[src/rtl/id_imm_stage.sv]
// Decode-side stage: splits MIPS instruction fields, builds the extended immediate,
// and presents them through a 2-entry skid buffer with a wrapping transfer counter.
//
// state    | meaning
// ST_EMPTY | no entry buffered, outputs invalid
// ST_ONE   | main register M holds the head entry
// ST_TWO   | M holds head, skid register S holds the next entry, input stalled
module id_imm_stage #(
  parameter int CNT_W = 16
) (
  input  logic             clk,
  input  logic             reset,
  input  logic             flush,
  input  logic             in_valid,
  output logic             in_ready,
  input  logic [31:0]      instr,
  output logic             out_valid,
  input  logic             out_ready,
  output logic [5:0]       op,
  output logic [4:0]       rs,
  output logic [4:0]       rt,
  output logic [4:0]       rd,
  output logic [4:0]       shamt,
  output logic [5:0]       funct,
  output logic [31:0]      imm,
  output logic [1:0]       imm_kind,
  output logic [CNT_W-1:0] xfer_cnt
);

  typedef enum logic [1:0] {
    ST_EMPTY = 2'd0,
    ST_ONE   = 2'd1,
    ST_TWO   = 2'd2
  } state_t;

  state_t           r_state;
  state_t           w_next;
  logic             r_in_ready;
  logic [31:0]      r_m_instr;
  logic [1:0]       r_m_kind;
  logic [31:0]      r_m_imm;
  logic [31:0]      r_s_instr;
  logic [1:0]       r_s_kind;
  logic [31:0]      r_s_imm;
  logic [CNT_W-1:0] r_xfer_cnt;
  logic [1:0]       w_kind;
  logic [31:0]      w_imm;
  logic             w_load_m;
  logic             w_load_s;
  logic             w_m_from_s;
  logic             w_xfer;

  always_comb begin
    w_kind = 2'd0;
    w_imm  = {{16{instr[15]}}, instr[15:0]};
    case (instr[31:26])
      6'h0F: begin
        w_kind = 2'd2;
        w_imm  = {instr[15:0], 16'h0000};
      end
      6'h0C, 6'h0D, 6'h0E: begin
        w_kind = 2'd1;
        w_imm  = {16'h0000, instr[15:0]};
      end
      6'h02, 6'h03: begin
        w_kind = 2'd3;
        w_imm  = {6'b0, instr[25:0]};
      end
      default: ;
    endcase
  end

  always_comb begin
    w_next     = r_state;
    w_load_m   = 1'b0;
    w_load_s   = 1'b0;
    w_m_from_s = 1'b0;
    case (r_state)
      ST_EMPTY: begin
        if (in_valid) begin
          w_load_m = 1'b1;
          w_next   = ST_ONE;
        end
      end
      ST_ONE: begin
        if (in_valid && out_ready) begin
          w_load_m = 1'b1;
        end else if (in_valid) begin
          w_load_s = 1'b1;
          w_next   = ST_TWO;
        end else if (out_ready) begin
          w_next   = ST_EMPTY;
        end
      end
      ST_TWO: begin
        if (out_ready) begin
          w_m_from_s = 1'b1;
          w_next     = ST_ONE;
        end
      end
      default: w_next = ST_EMPTY;
    endcase
    // Redirect kills everything, including an entry offered this cycle
    if (flush) begin
      w_next     = ST_EMPTY;
      w_load_m   = 1'b0;
      w_load_s   = 1'b0;
      w_m_from_s = 1'b0;
    end
  end

  always_ff @(posedge clk or posedge reset) begin
    if (reset) begin
      r_state    <= ST_EMPTY;
      r_in_ready <= 1'b1;
    end else begin
      r_state    <= w_next;
      r_in_ready <= (w_next != ST_TWO);
    end
  end

  always_ff @(posedge clk or posedge reset) begin
    if (reset) begin
      r_m_instr <= 32'h0;
      r_m_kind  <= 2'd0;
      r_m_imm   <= 32'h0;
      r_s_instr <= 32'h0;
      r_s_kind  <= 2'd0;
      r_s_imm   <= 32'h0;
    end else begin
      if (w_load_m) begin
        r_m_instr <= instr;
        r_m_kind  <= w_kind;
        r_m_imm   <= w_imm;
      end else if (w_m_from_s) begin
        r_m_instr <= r_s_instr;
        r_m_kind  <= r_s_kind;
        r_m_imm   <= r_s_imm;
      end
      if (w_load_s) begin
        r_s_instr <= instr;
        r_s_kind  <= w_kind;
        r_s_imm   <= w_imm;
      end
    end
  end

  assign w_xfer = (r_state != ST_EMPTY) && out_ready;

  always_ff @(posedge clk or posedge reset) begin
    if (reset) begin
      r_xfer_cnt <= '0;
    end else if (w_xfer) begin
      r_xfer_cnt <= r_xfer_cnt + CNT_W'(1);
    end
  end

  assign in_ready  = r_in_ready;
  assign out_valid = (r_state != ST_EMPTY);
  assign op        = r_m_instr[31:26];
  assign rs        = r_m_instr[25:21];
  assign rt        = r_m_instr[20:16];
  assign rd        = r_m_instr[15:11];
  assign shamt     = r_m_instr[10:6];
  assign funct     = r_m_instr[5:0];
  assign imm       = r_m_imm;
  assign imm_kind  = r_m_kind;
  assign xfer_cnt  = r_xfer_cnt;

endmodule

[config.mk]
export PLATFORM = ihp-sg13g2
export DESIGN_NAME = id_imm_stage
export DESIGN_NICKNAME = d
export VERILOG_FILES = /design/src/rtl/id_imm_stage.sv
export SDC_FILE = /design/constraint.sdc
export NUM_CORES = 1
export LEC_CHECK = 0
export BUFFER_PORTS_ARGS = -buffer_cell sg13g2_buf_4
export CORE_ASPECT_RATIO = 0.9
export CORE_MARGIN = 24
export CORE_UTILIZATION = 38
export CTS_CLUSTER_DIAMETER = 40
export CTS_CLUSTER_SIZE = 8
export DETAILED_ROUTE_END_ITERATION = 7
export GPL_ROUTABILITY_DRIVEN = 0
export PLACE_DENSITY = 0.64
export SETUP_SLACK_MARGIN = 0.1
export SLEW_MARGIN = 20
export SYNTH_ARGS = -nofsm -noshare
export SYNTH_HDL_FRONTEND = slang
export SYNTH_SLANG_ARGS = --single-unit
[constraint.sdc]
create_clock -name clk -period 4 [get_ports clk]
set_input_delay 0.6 -clock clk [delete_from_list [all_inputs] [get_ports clk]]
set_output_delay 0.6 -clock clk [all_outputs]
set_load 0.05 [all_outputs]
# --- After elaboration in Yosys (flattened, before gate mapping) ---
# Index checks and enable logic that the tools add are counted.
totals:
  output_inout_bits: 84
  register_bits: 151
  input_bits: 37
classes:
  reduce_logical: 7
  add_sub_neg: 1
  n_eq_ne: 9
  muxes: 25
ops:
  columns: ["operator", "n"]
  rows:
  - ["$mux 32", 4]
  - ["$pmux 32 s3", 1]
  - ["$eq 6x4->1 const B", 4]
  - ["$add 16x1->16 const B", 1]
  - ["$mux 2", 8]
  - ["$eq 6x2->1 const B", 2]
  - ["$pmux 2 s3", 2]
  - ["$mux 1", 9]
  - ["$reduce_bool 2->1", 2]
  - ["$reduce_or 3->1", 1]
  - ["$eq 2x1->1 const B", 1]
  - ["$eq 2x2->1 const B", 1]
  - ["$logic_and 1x1->1", 2]
  - ["$logic_not 2->1", 1]
  - ["$ne 2x2->1 const B", 1]
  - ["$pmux 1 s2", 1]
  - ["$reduce_or 2->1", 1]

# --- Logic depth before layout (Yosys ltp) ---
# Gate-level depths: netlist of the first run.
logic_depth:
  ltp_word: 6
  mapped_depth: 8

# --- Least setup slack after synthesis of the first run ---
# OpenSTA, ideal clock, no wires.
synth_timing:
  kind: "input to register"
  from: "input out_ready"
  to: "register r_xfer_cnt[11], in the netlist xfer_cnt[11]"
  setup_ns: 0.130
  arrival_ns: 1.390
  stages: 7
  required_ns: 3.870
  slack_ns: 2.480
  path_buffers: 2
  path_cell_list: "buf_8 > and2_1 > and4_1 > buf_8 > and4_1 > nand3_1 > xnor2_1"
synth_between:
  elab_chain_len: 1
synth_rtl:
  columns: ["element", "line_no", "source"]
  rows:
  - ["start: declaration", "18", "input logic out_ready,"]
  - ["$logic_and 1x1->1", "148", "assign w_xfer = (r_state != ST_EMPTY) && out_ready;"]
  - ["end signal: assignment", "154", "r_xfer_cnt <= r_xfer_cnt + CNT_W'(1);"]
  - ["end: declaration", "45", "logic [CNT_W-1:0] r_xfer_cnt;"]
# Every way passes these cells.
# A chain may end at the register's enable or synchronous reset.

# --- Worst setup path in the final report of the first run ---
layout_timing:
  from: "input out_ready"
  to: "register r_s_instr[17]"
layout_between:
  elab_chain_len: 4
layout_rtl:
  columns: ["element", "line_no", "source"]
  rows:
  - ["$logic_and 1x1->1", "86", "if (in_valid && out_ready) begin"]
  - ["$mux 1", "86", null]
  - ["$mux 1", "78", "case (r_state)"]
  - ["$mux 1", "104", "if (flush) begin"]
  - ["end signal: assignment", "141", "r_s_instr <= instr;"]
  - ["end: declaration", "42", "logic [31:0] r_s_instr;"]
# Every way passes these cells.

==> reports/results.txt, run 1 <==
The run gives 0 as the count of final hold-check violations. The min-delay analysis places its worst path in the category reg -> reg. The core region is 31290 sq um. The number of nets still failing antenna checks after routing is 0. The category of the worst setup path capture point is a register.

TritonCTS built the clock tree. Area fraction of the dominant cell type after synthesis: 0.6086. Fill cells in the final layout number 1710.

After clock tree synthesis, the setup repair step added 0 buffers. Static timing analysis puts the maximum clock frequency at 0.6132 GHz. In this run the mean area of a mapped cell was 21.03 sq um.

For the relative contribution of sequential cells to total power, the log shows 0.512. The buffer cell driving the clock tree root is sg13g2_buf_8. The final route contains 4961 vias. The routed wire length came out at 26040 um. For the worst setup path, the data required time is 4250 ps.

Highest fanout seen on the critical path: 8. For the warning count from the yosys run, the log shows 1. Setup slack on the worst reg-to-reg path comes out at 2440 ps. The endpoint of the most critical register-to-register path is r_s_instr[17]. The number of gates resized after CTS was 0. After detailed routing, the number of remaining DRC violations is 0. For hold timing, the worst endpoint is xfer_cnt[15]. The logs give 615 for the net count after synthesis and 0 for the number of max-cap violations. The most common cell after layout, fill and taps aside was sg13g2_dfrbpq_1. The flow ran to the end, but the final reports show violations. The fraction of layout instances using a drive strength above 1 is 0.2204. The period utilization works out to 0.4077.

The final count of pins violating max slew is 0. The clock passes through at most 3 buffers. The maximum number of pins on one net before global-route repair came out at 17.

The worst setup path is of the in -> reg kind. Hold timing on the final database bottoms out at a slack of 281.3 ps. The tools report the number of clock sinks as 151. The area overhead of the layout relative to synthesis is 27.54%. The most critical setup path has its startpoint at out_ready. The sequential fraction of the synthesis area came out at 0.6086.

The wire length on Metal3 is 12150 um, and the top-level I/O count is 121. For the clock share of power, the log shows 0.341. The clock arrives with 10.21 ps of skew. For this run, the detailed router's first-pass iteration total came to 4. Cell internal power was estimated by the tool at 3.961 mW.

Hold repair after CTS inserted 0 buffers. The floorplan step defined a die boundary enclosing 51480 sq um. The logs give 370 ps for the insertion delay of the later-clocked pin in the worst-skew pair and 0 for the final antenna diode count.

Counting cells, the worst reg-to-reg path comes to 5. The share of power burned in combinational logic was 0.147; the vertical die dimension was 217.7 um. After detailed routing, the number of vias per cell comes to 6.320. The shortest period the worst path allows works out to 1631 ps. After clock tree synthesis, the clock-pin slew on the worst setup and hold paths is 30 ps. The run gives 0 as the number of antenna violations at the first check in global routing. The logs give 3.274 mV for the largest vdd supply drop and 0 for the tapcell count.

The cell leakage power was 1122 nW. For this design the ratio of total power to cell area is 326.2 nW/um^2. Total power for the finished layout comes to 5.057 mW. For this design the total switching power over the nets is 1.095 mW.

The tools report the starting density of the core as 0.3884. In the final design database the tool counted 815 nets. Detailed placement ended at an HPWL of 20110 um. Synthesis produced a netlist whose cell count is 578. STA classifies the critical path startpoint as an input pin. In this run the tool buffered the top-level ports with 120 buffer cells. The cell depth of the worst hold path works out to 1. For the row count, the log shows 44.

Unique cell type count in the Yosys netlist: 26. The global-route total usage across every layer is 0.06777, and the final routed wire length divided by cell count is 33.17 um. Yosys attributes the largest share of cell area to sg13g2_dfrbpq_1 61%, sg13g2_mux2_1 14%, sg13g2_nand2_1 7.3%. The total overflow left after global routing is 0. The biggest area contributor in the post-synthesis netlist is sg13g2_dfrbpq_1. Setup repair after global routing left no endpoint under its margin. The detailed router finished its first iteration with 169 violations. Signal arrival time at the worst endpoint: 1880 ps.

The core utilization of the finished layout is 0.4954. The checks that failed: max-fanout violations. The switching portion of total power was 0.2166.

In this run the most critical hold path is launched from xfer_cnt[15]. The detailed router put a total of 13680 um of wire on Metal2. In this run, CTS created clock tree buffers numbering 49. The worst register-to-register path begins at r_state[0].

The run gives 39850 um as the global-route wire length before repair. The cell area that synthesis handed to floorplanning was 12150 sq um. The transition time at the pin with the least slew margin was 452.0 ps. Number of max-fanout violations in the final report: 1.

The die width came out at 236.5 um. The deepest level of the CTS H-tree is 5. Uppermost layer routed: Metal4. The number of global-route vias before repair came out at 5401.

Leaving out fill and tap cells, the most frequent cells in the layout are 151 x sg13g2_dfrbpq_1, 123 x sg13g2_nand2_1, 120 x sg13g2_buf_4. The routed design uses 212 um of Metal4 wire. Setup total negative slack on the finished layout was measured at 0 ps. The tools report the setup violation total in the final timing report as 0. The flop and latch count out of synthesis was 151. For the worst slew margin relative to its limit, the log shows 0.8197.
flip-flops by register name, indices dropped and copies added (netlist names), 2 cells and up:
signal     flops
imm           32
imm_kind       2
r_m_instr     32
r_s_imm       32
r_s_instr     32
r_s_kind       2
r_state        2
xfer_cnt      16
final cells by class:
| type | count | area (sq um) | share of cell area |
|---|---|---|---|
| clock buffer | 49 | 1504 | 0.09703 |
| clock inverter | 9 | 48.99 | 0.003160 |
| inverter | 4 | 21.77 | 0.001404 |
| timing repair buffer | 192 | 2264 | 0.1461 |
| multi-input combinational | 380 | 4266 | 0.2752 |
| sequential | 151 | 7397 | 0.4772 |
per-layer routing:
metal   GRT usage  up-vias
Metal5          0        -
Metal4          0        0
Metal3     0.1141       60
Metal2     0.1613     2349
Metal1          -     2552
worst max path at each step:
stage                         end  slack [ps]  cells past startpoint
floorplan                  imm[0]         620                      1
global placement    r_s_instr[17]        2030                      6
detailed placement  r_s_instr[23]        2000                      6
CTS                 r_s_instr[17]        2390                      6
global route        r_s_instr[17]        2310                      6
finish              r_s_instr[17]        2370                      6
metrics by stage:
step / cells / setup slack (ps) / area (sq um)
3_3_place_gp: 727 / 2033 / 13950
4_1_cts: 785 / 2385 / 15500
3_5_place_dp: 727 / 2004 / 13950
6_report: 785 / 2369 / 15500
2_1_floorplan: 578 / 619.3 / 12150
5_1_grt: 785 / 2311 / 15500
cell families (layout without fill, tap and decap cells):
| logic type | after synthesis | in the layout | synth area share |
|---|---|---|---|
| buffers and inverters | 47 | 254 | 0.04046 |
| muxes | 91 | 91 | 0.1359 |
| and+or+nand+nor | 160 | 160 | 0.1038 |
| AOI/OAI and AO/OA | 113 | 113 | 0.09219 |
| DFF | 151 | 151 | 0.6086 |
| xor gates and xnor gates | 16 | 16 | 0.01911 |
Yosys cell counts:
cell and count:
sg13g2_nand4_1 2, sg13g2_or2_1 1, sg13g2_buf_8 4, sg13g2_a22oi_1 23, sg13g2_nand2b_1 2, sg13g2_nor3_2 2, sg13g2_nand2b_2 1, sg13g2_nand3_1 6
sg13g2_nor2_1 5, sg13g2_buf_4 9, sg13g2_buf_1 15, sg13g2_xor2_1 4, sg13g2_mux2_1 91, sg13g2_xnor2_1 12, sg13g2_nor2_2 1, sg13g2_inv_1 4
sg13g2_o21ai_1 74, sg13g2_and2_1 4, sg13g2_a21oi_1 6, sg13g2_nor2b_1 7, sg13g2_buf_2 15, sg13g2_and4_1 3, sg13g2_nor3_1 3, sg13g2_dfrbpq_1 151
sg13g2_a221oi_1 10, sg13g2_nand2_1 123
power by group through the flow:
stage / Sequential, mW / Combinational, mW / Clock (mW)
floorplan: 2.81 / 0.250 / 0
global placement: 2.60 / 0.737 / 0
detailed placement: 2.61 / 0.749 / 0
CTS: 2.59 / 0.754 / 1.73
global route: 2.62 / 0.797 / 1.81
finish: 2.59 / 0.743 / 1.72
worst max-delay path, cell delays in order:
cell             delay [ps]
sg13g2_buf_4             70
sg13g2_nand2b_1         130
sg13g2_nor3_2           330
sg13g2_buf_1            260
sg13g2_buf_1            260
sg13g2_mux2_1           220
No activity file was read; power rests on OpenSTA's default activity.
==> run 2, diff against run 1 <==
--- a/config.mk
+++ b/config.mk
@@ -5,6 +5,7 @@
 export SDC_FILE = /design/constraint.sdc
 export NUM_CORES = 1
 export LEC_CHECK = 0
+export ABC_AREA = 1
 export BUFFER_PORTS_ARGS = -buffer_cell sg13g2_buf_4
 export CORE_ASPECT_RATIO = 0.9
 export CORE_MARGIN = 24
@@ -13,7 +14,7 @@
 export CTS_CLUSTER_SIZE = 8
 export DETAILED_ROUTE_END_ITERATION = 7
 export GPL_ROUTABILITY_DRIVEN = 0
-export PLACE_DENSITY = 0.64
+export PLACE_DENSITY = 0.66
 export SETUP_SLACK_MARGIN = 0.1
 export SLEW_MARGIN = 20
 export SYNTH_ARGS = -nofsm -noshare
==> constraint.sdc (replaced) <==
create_clock -name clk -period 1.33 [get_ports clk]
set_input_delay 0.1995 -clock clk [delete_from_list [all_inputs] [get_ports clk]]
set_output_delay 0.1995 -clock clk [all_outputs]
set_load 0.05 [all_outputs]
==> run 2 against run 1 <==
  * The run still ends with max-fanout violations unresolved
  * Setup slack worse by 2200 ps
  * Synthesized cell count increased by 15%
  * Global-route usage grew 0.17 points
  * Total power rose to 3.1 times the previous value
  * Routed wire length hardly changed
  * Critical endpoint is now xfer_cnt[14]
  * Largest cell class unchanged
  * Largest power group unchanged
==> reports/results.txt, run 2 <==
For the number of global-route vias before repair, the log shows 5810 (+7.6%). The die width is 234.5 um (-0.84%). The total clock buffers created by CTS was 49 (unchanged). The library cell used most frequently in the layout, excluding fill and tap cells, is sg13g2_dfrbpq_1. The run gives 0 (unchanged) as the count of final hold-check violations. The total Metal4 wirelength after detailed routing is 425 um (+100%). The tools report the area used by sequential logic in the layout as 7410 sq um (+0.17%). The post-synthesis cell type with the largest combined area is sg13g2_dfrbpq_1.

The final reports fail on max-fanout violations. The flop and latch count out of synthesis came out at 151 (unchanged). The via-per-instance ratio was 5.860 (-7.3%); the setup violation total in the final timing report was 0 (unchanged). For the DRC violation count after routing, the log shows 0 (unchanged). Class of the most critical hold timing path: in -> reg. Counting I/O delays and the setup requirement, the final critical path takes 1186 ps. The core utilization of the finished layout was 0.5396 (+0.04426); the power density over cell area was 944.6 nW/um^2 (+190%). The tools report the end point of the critical path as xfer_cnt[14]. The maximum number of pins on one net before global-route repair is 17 (unchanged), and the largest vdd supply drop is 29.82 mV (+810%). The routed wire length was 26030 um (about the same); the count of filler cells inserted in the layout was 1645 (-3.8%).

The number of port buffers is 120 (unchanged), and the top-level I/O count is 121 (unchanged). TritonCTS built the clock tree. The synthesized area per cell is 17.98 sq um (-15%). Warning count from the yosys run: 1 (unchanged). The buffer cell driving the clock tree root is sg13g2_buf_8. The signal arrival time at the worst endpoint came out at 1430 ps (-450 ps). By area the synthesized netlist is led by sg13g2_dfrbpq_1 62%, sg13g2_o21ai_1 5.5%, sg13g2_nand2_1 4.8%.

The tools report the global-route wire length before repair as 40100 um (+0.61%). The startpoint identified for the worst register-to-register timing path is xfer_cnt[1]. The logs give 0.3931 (+0.004738) for the starting density of the core and 699 (+14%) for the net count after synthesis. The final antenna diode count was 0 (unchanged). The tools report the maximum count of clock buffers along a single path as 3 (unchanged). The class of the most critical setup path is reg -> reg. The global-route total usage across every layer came out at 0.06949 (+0.001715). For the placeable core region, the log shows 30270 sq um (-3.3%).

The total global routing overflow is 0 (unchanged). STA classifies the critical path endpoint as a register. The run gives 4 (unchanged) as the first-pass iteration count of the detailed router. Unique cell type count in the Yosys netlist: 22 (-15%). The run finished, with violations left. The final count of pins violating max slew came out at 0 (unchanged). The detailed-route via count came out at 5444 (+9.7%). The tools report the cell count after synthesis as 662 (+15%). The most common cell in the synthesized netlist is sg13g2_dfrbpq_1.

Leaving out fill and tap cells, the most frequent cells in the layout are 144 x sg13g2_dfrbpq_1, 137 x sg13g2_buf_4, 76 x sg13g2_nand2_1. The area fraction of the dominant cell type after synthesis works out to 0.6217 (+0.01304). The tools report the number of clock sinks as 151 (unchanged). Setup repair after global routing could not meet its margin everywhere.

The number of max-fanout violations in the final report is 1 (unchanged). The logs give 0 (unchanged) for the number of antenna violations at the first check in global routing and 5 (unchanged) for the deepest level of the CTS H-tree. The number of max-cap violations was 0 (unchanged). The clock-pin transition on the worst setup and hold timing paths was 30 ps (about the same); the summed instance area of the synthesized netlist was 11900 sq um (-2.1%). The vertical die dimension is 215.9 um (-0.82%).

Highest fanout seen on the critical path: 3 (-5). The insertion delay of the later-clocked pin in the worst-skew pair is 370 ps (about the same), and the cell leakage power is 1010 nW (-10%). The number of cells on the worst reg-to-reg path is 9 (+4).

For the area occupied by multi-input gates, the log shows 3832 sq um (-10%). The area overhead of the layout relative to synthesis came out at 37.26%. The endpoint identified for the worst register-to-register timing path is xfer_cnt[14]. The wire length on Metal3 is 11980 um (-1.4%). Counting instances in the post-synthesis netlist gives the leading cell types as 151 x sg13g2_dfrbpq_1, 78 x sg13g2_nand2_1, 72 x sg13g2_o21ai_1. The final worst clock skew is 5.935 ps (-4.275 ps), and the routed length on Metal2 is 13620 um (-0.41%).

The row count was 43 (-2.3%). For the endpoint required time on the critical path, the log shows 1570 ps (-2680 ps). The tools report the setup TNS as 0 ps (unchanged).

The tools report the number of nets still failing antenna checks after routing as 0 (unchanged). For this run, the leading register cell type out of synthesis is sg13g2_dfrbpq_1. The minimum setup slack among reg-to-reg paths is 140 ps (-2300 ps), and the violation count after the first detailed-route iteration is 202 (+20%). Full die area: 50630 sq um (-1.7%). Half-perimeter wire length after detailed placement: 20040 um (-0.34%).

The period utilization works out to 0.8921. The fraction of layout instances using a drive strength above 1 is 0.2745 (+0.05411). The startpoint identified for the worst hold timing path is instr[14]. Derived from the worst setup path, the maximum achievable clock frequency is 0.8428 GHz. STA classifies the critical path startpoint as a register. The net total in the final layout was 958 (+18%); the tapcell count was 0 (unchanged).

The worst slew margin relative to its limit came out at 0.9041 (+0.08439). The sequential fraction of the synthesis area is 0.6217 (+0.01304), and the final routed wire length divided by cell count is 28.02 um (-16%). The transition time at the pin with the least slew margin came out at 240.4 ps (-211.6 ps). Tracing the worst setup path back leads to its startpoint at xfer_cnt[1].
## run 2: metal layers
| layer | global-route usage | part of all wire | up-vias |
|---|---|---|---|
| Metal5 | 0 | 0 | - |
| Metal4 | 0.0004395 | 0.016 | 0 |
| Metal3 | 0.1172 | 0.46 | 84 |
| Metal1 | - | - | 2887 |
| Metal2 | 0.1656 | 0.52 | 2473 |
## run 2: cell families (layout without fill, tap and decap cells)
| family | Yosys count | after routing | share of synthesized area |
|---|---|---|---|
| DFF | 151 | 151 | 0.6217 |
| AOI/OAI and AO/OA | 188 | 188 | 0.1540 |
| muxes | 23 | 23 | 0.03507 |
| and+or+nand+nor | 179 | 179 | 0.1200 |
| buffers and inverters | 113 | 380 | 0.05947 |
| xor gates and xnor gates | 8 | 8 | 0.009759 |
## run 2: metrics by stage
stage | total power, mW | instance area, sq um | setup WS, ps | hold WS (ps) | cells
3_3_place_gp | 10.26 | 14590 | 15.09 | 276.5 | 859
3_5_place_dp | 10.30 | 14590 | 6.510 | 280.4 | 859
4_1_cts | 15.48 | 16230 | 98.16 | 0.4217 | 923
5_1_grt | 15.96 | 16340 | 33.40 | 5.451 | 929
6_report | 15.43 | 16340 | 143.5 | 31.08 | 929
2_1_floorplan | 9.227 | 11920 | 19.67 | 268.7 | 662
## run 2: worst max-delay path: stages, from the launching register on
cell and delay, ps:
sg13g2_dfrbpq_2 190, sg13g2_nand2_2 50, sg13g2_nor3_2 140, sg13g2_nand3_1 150, sg13g2_nor3_2 130, sg13g2_nand4_1 100
sg13g2_buf_2 110, sg13g2_nor2_1 60, sg13g2_nand2_1 60, sg13g2_a21oi_1 60
## run 2: worst min-delay path by stage
stage	to	slack (ps)	cells after the start
after global routing	r_s_instr[31]	5	2
final	r_s_instr[14]	30	3
after global placement	xfer_cnt[4]	280	1
after CTS	r_s_imm[31]	0.4	3
after floorplan	r_s_instr[0]	270	2
after detailed placement	xfer_cnt[4]	280	1
## run 2: final cells by class
class	instances	area share
flip-flops and latches	151	0.4536
inverters	73	0.02566
clock inverters	9	0.002999
clock buffers	50	0.09253
multi-input cells	398	0.2346
repair buffers	248	0.1906
## run 2: where the power goes
| group | switching, mW | internal (mW) | total (mW) |
|---|---|---|---|
| clock | 1.56 | 3.59 | 5.15 |
| combinational | 1.47 | 0.995 | 2.46 |
| sequential | 0.371 | 7.44 | 7.82 |
## run 2: what timing repair did
item,in CTS,in global routing
pin swaps,0,7
setup endpoints to repair,7,69
hold buffers,4,1
hold endpoints to repair,4,1
setup buffers,1,5
gates resized for setup,1,14
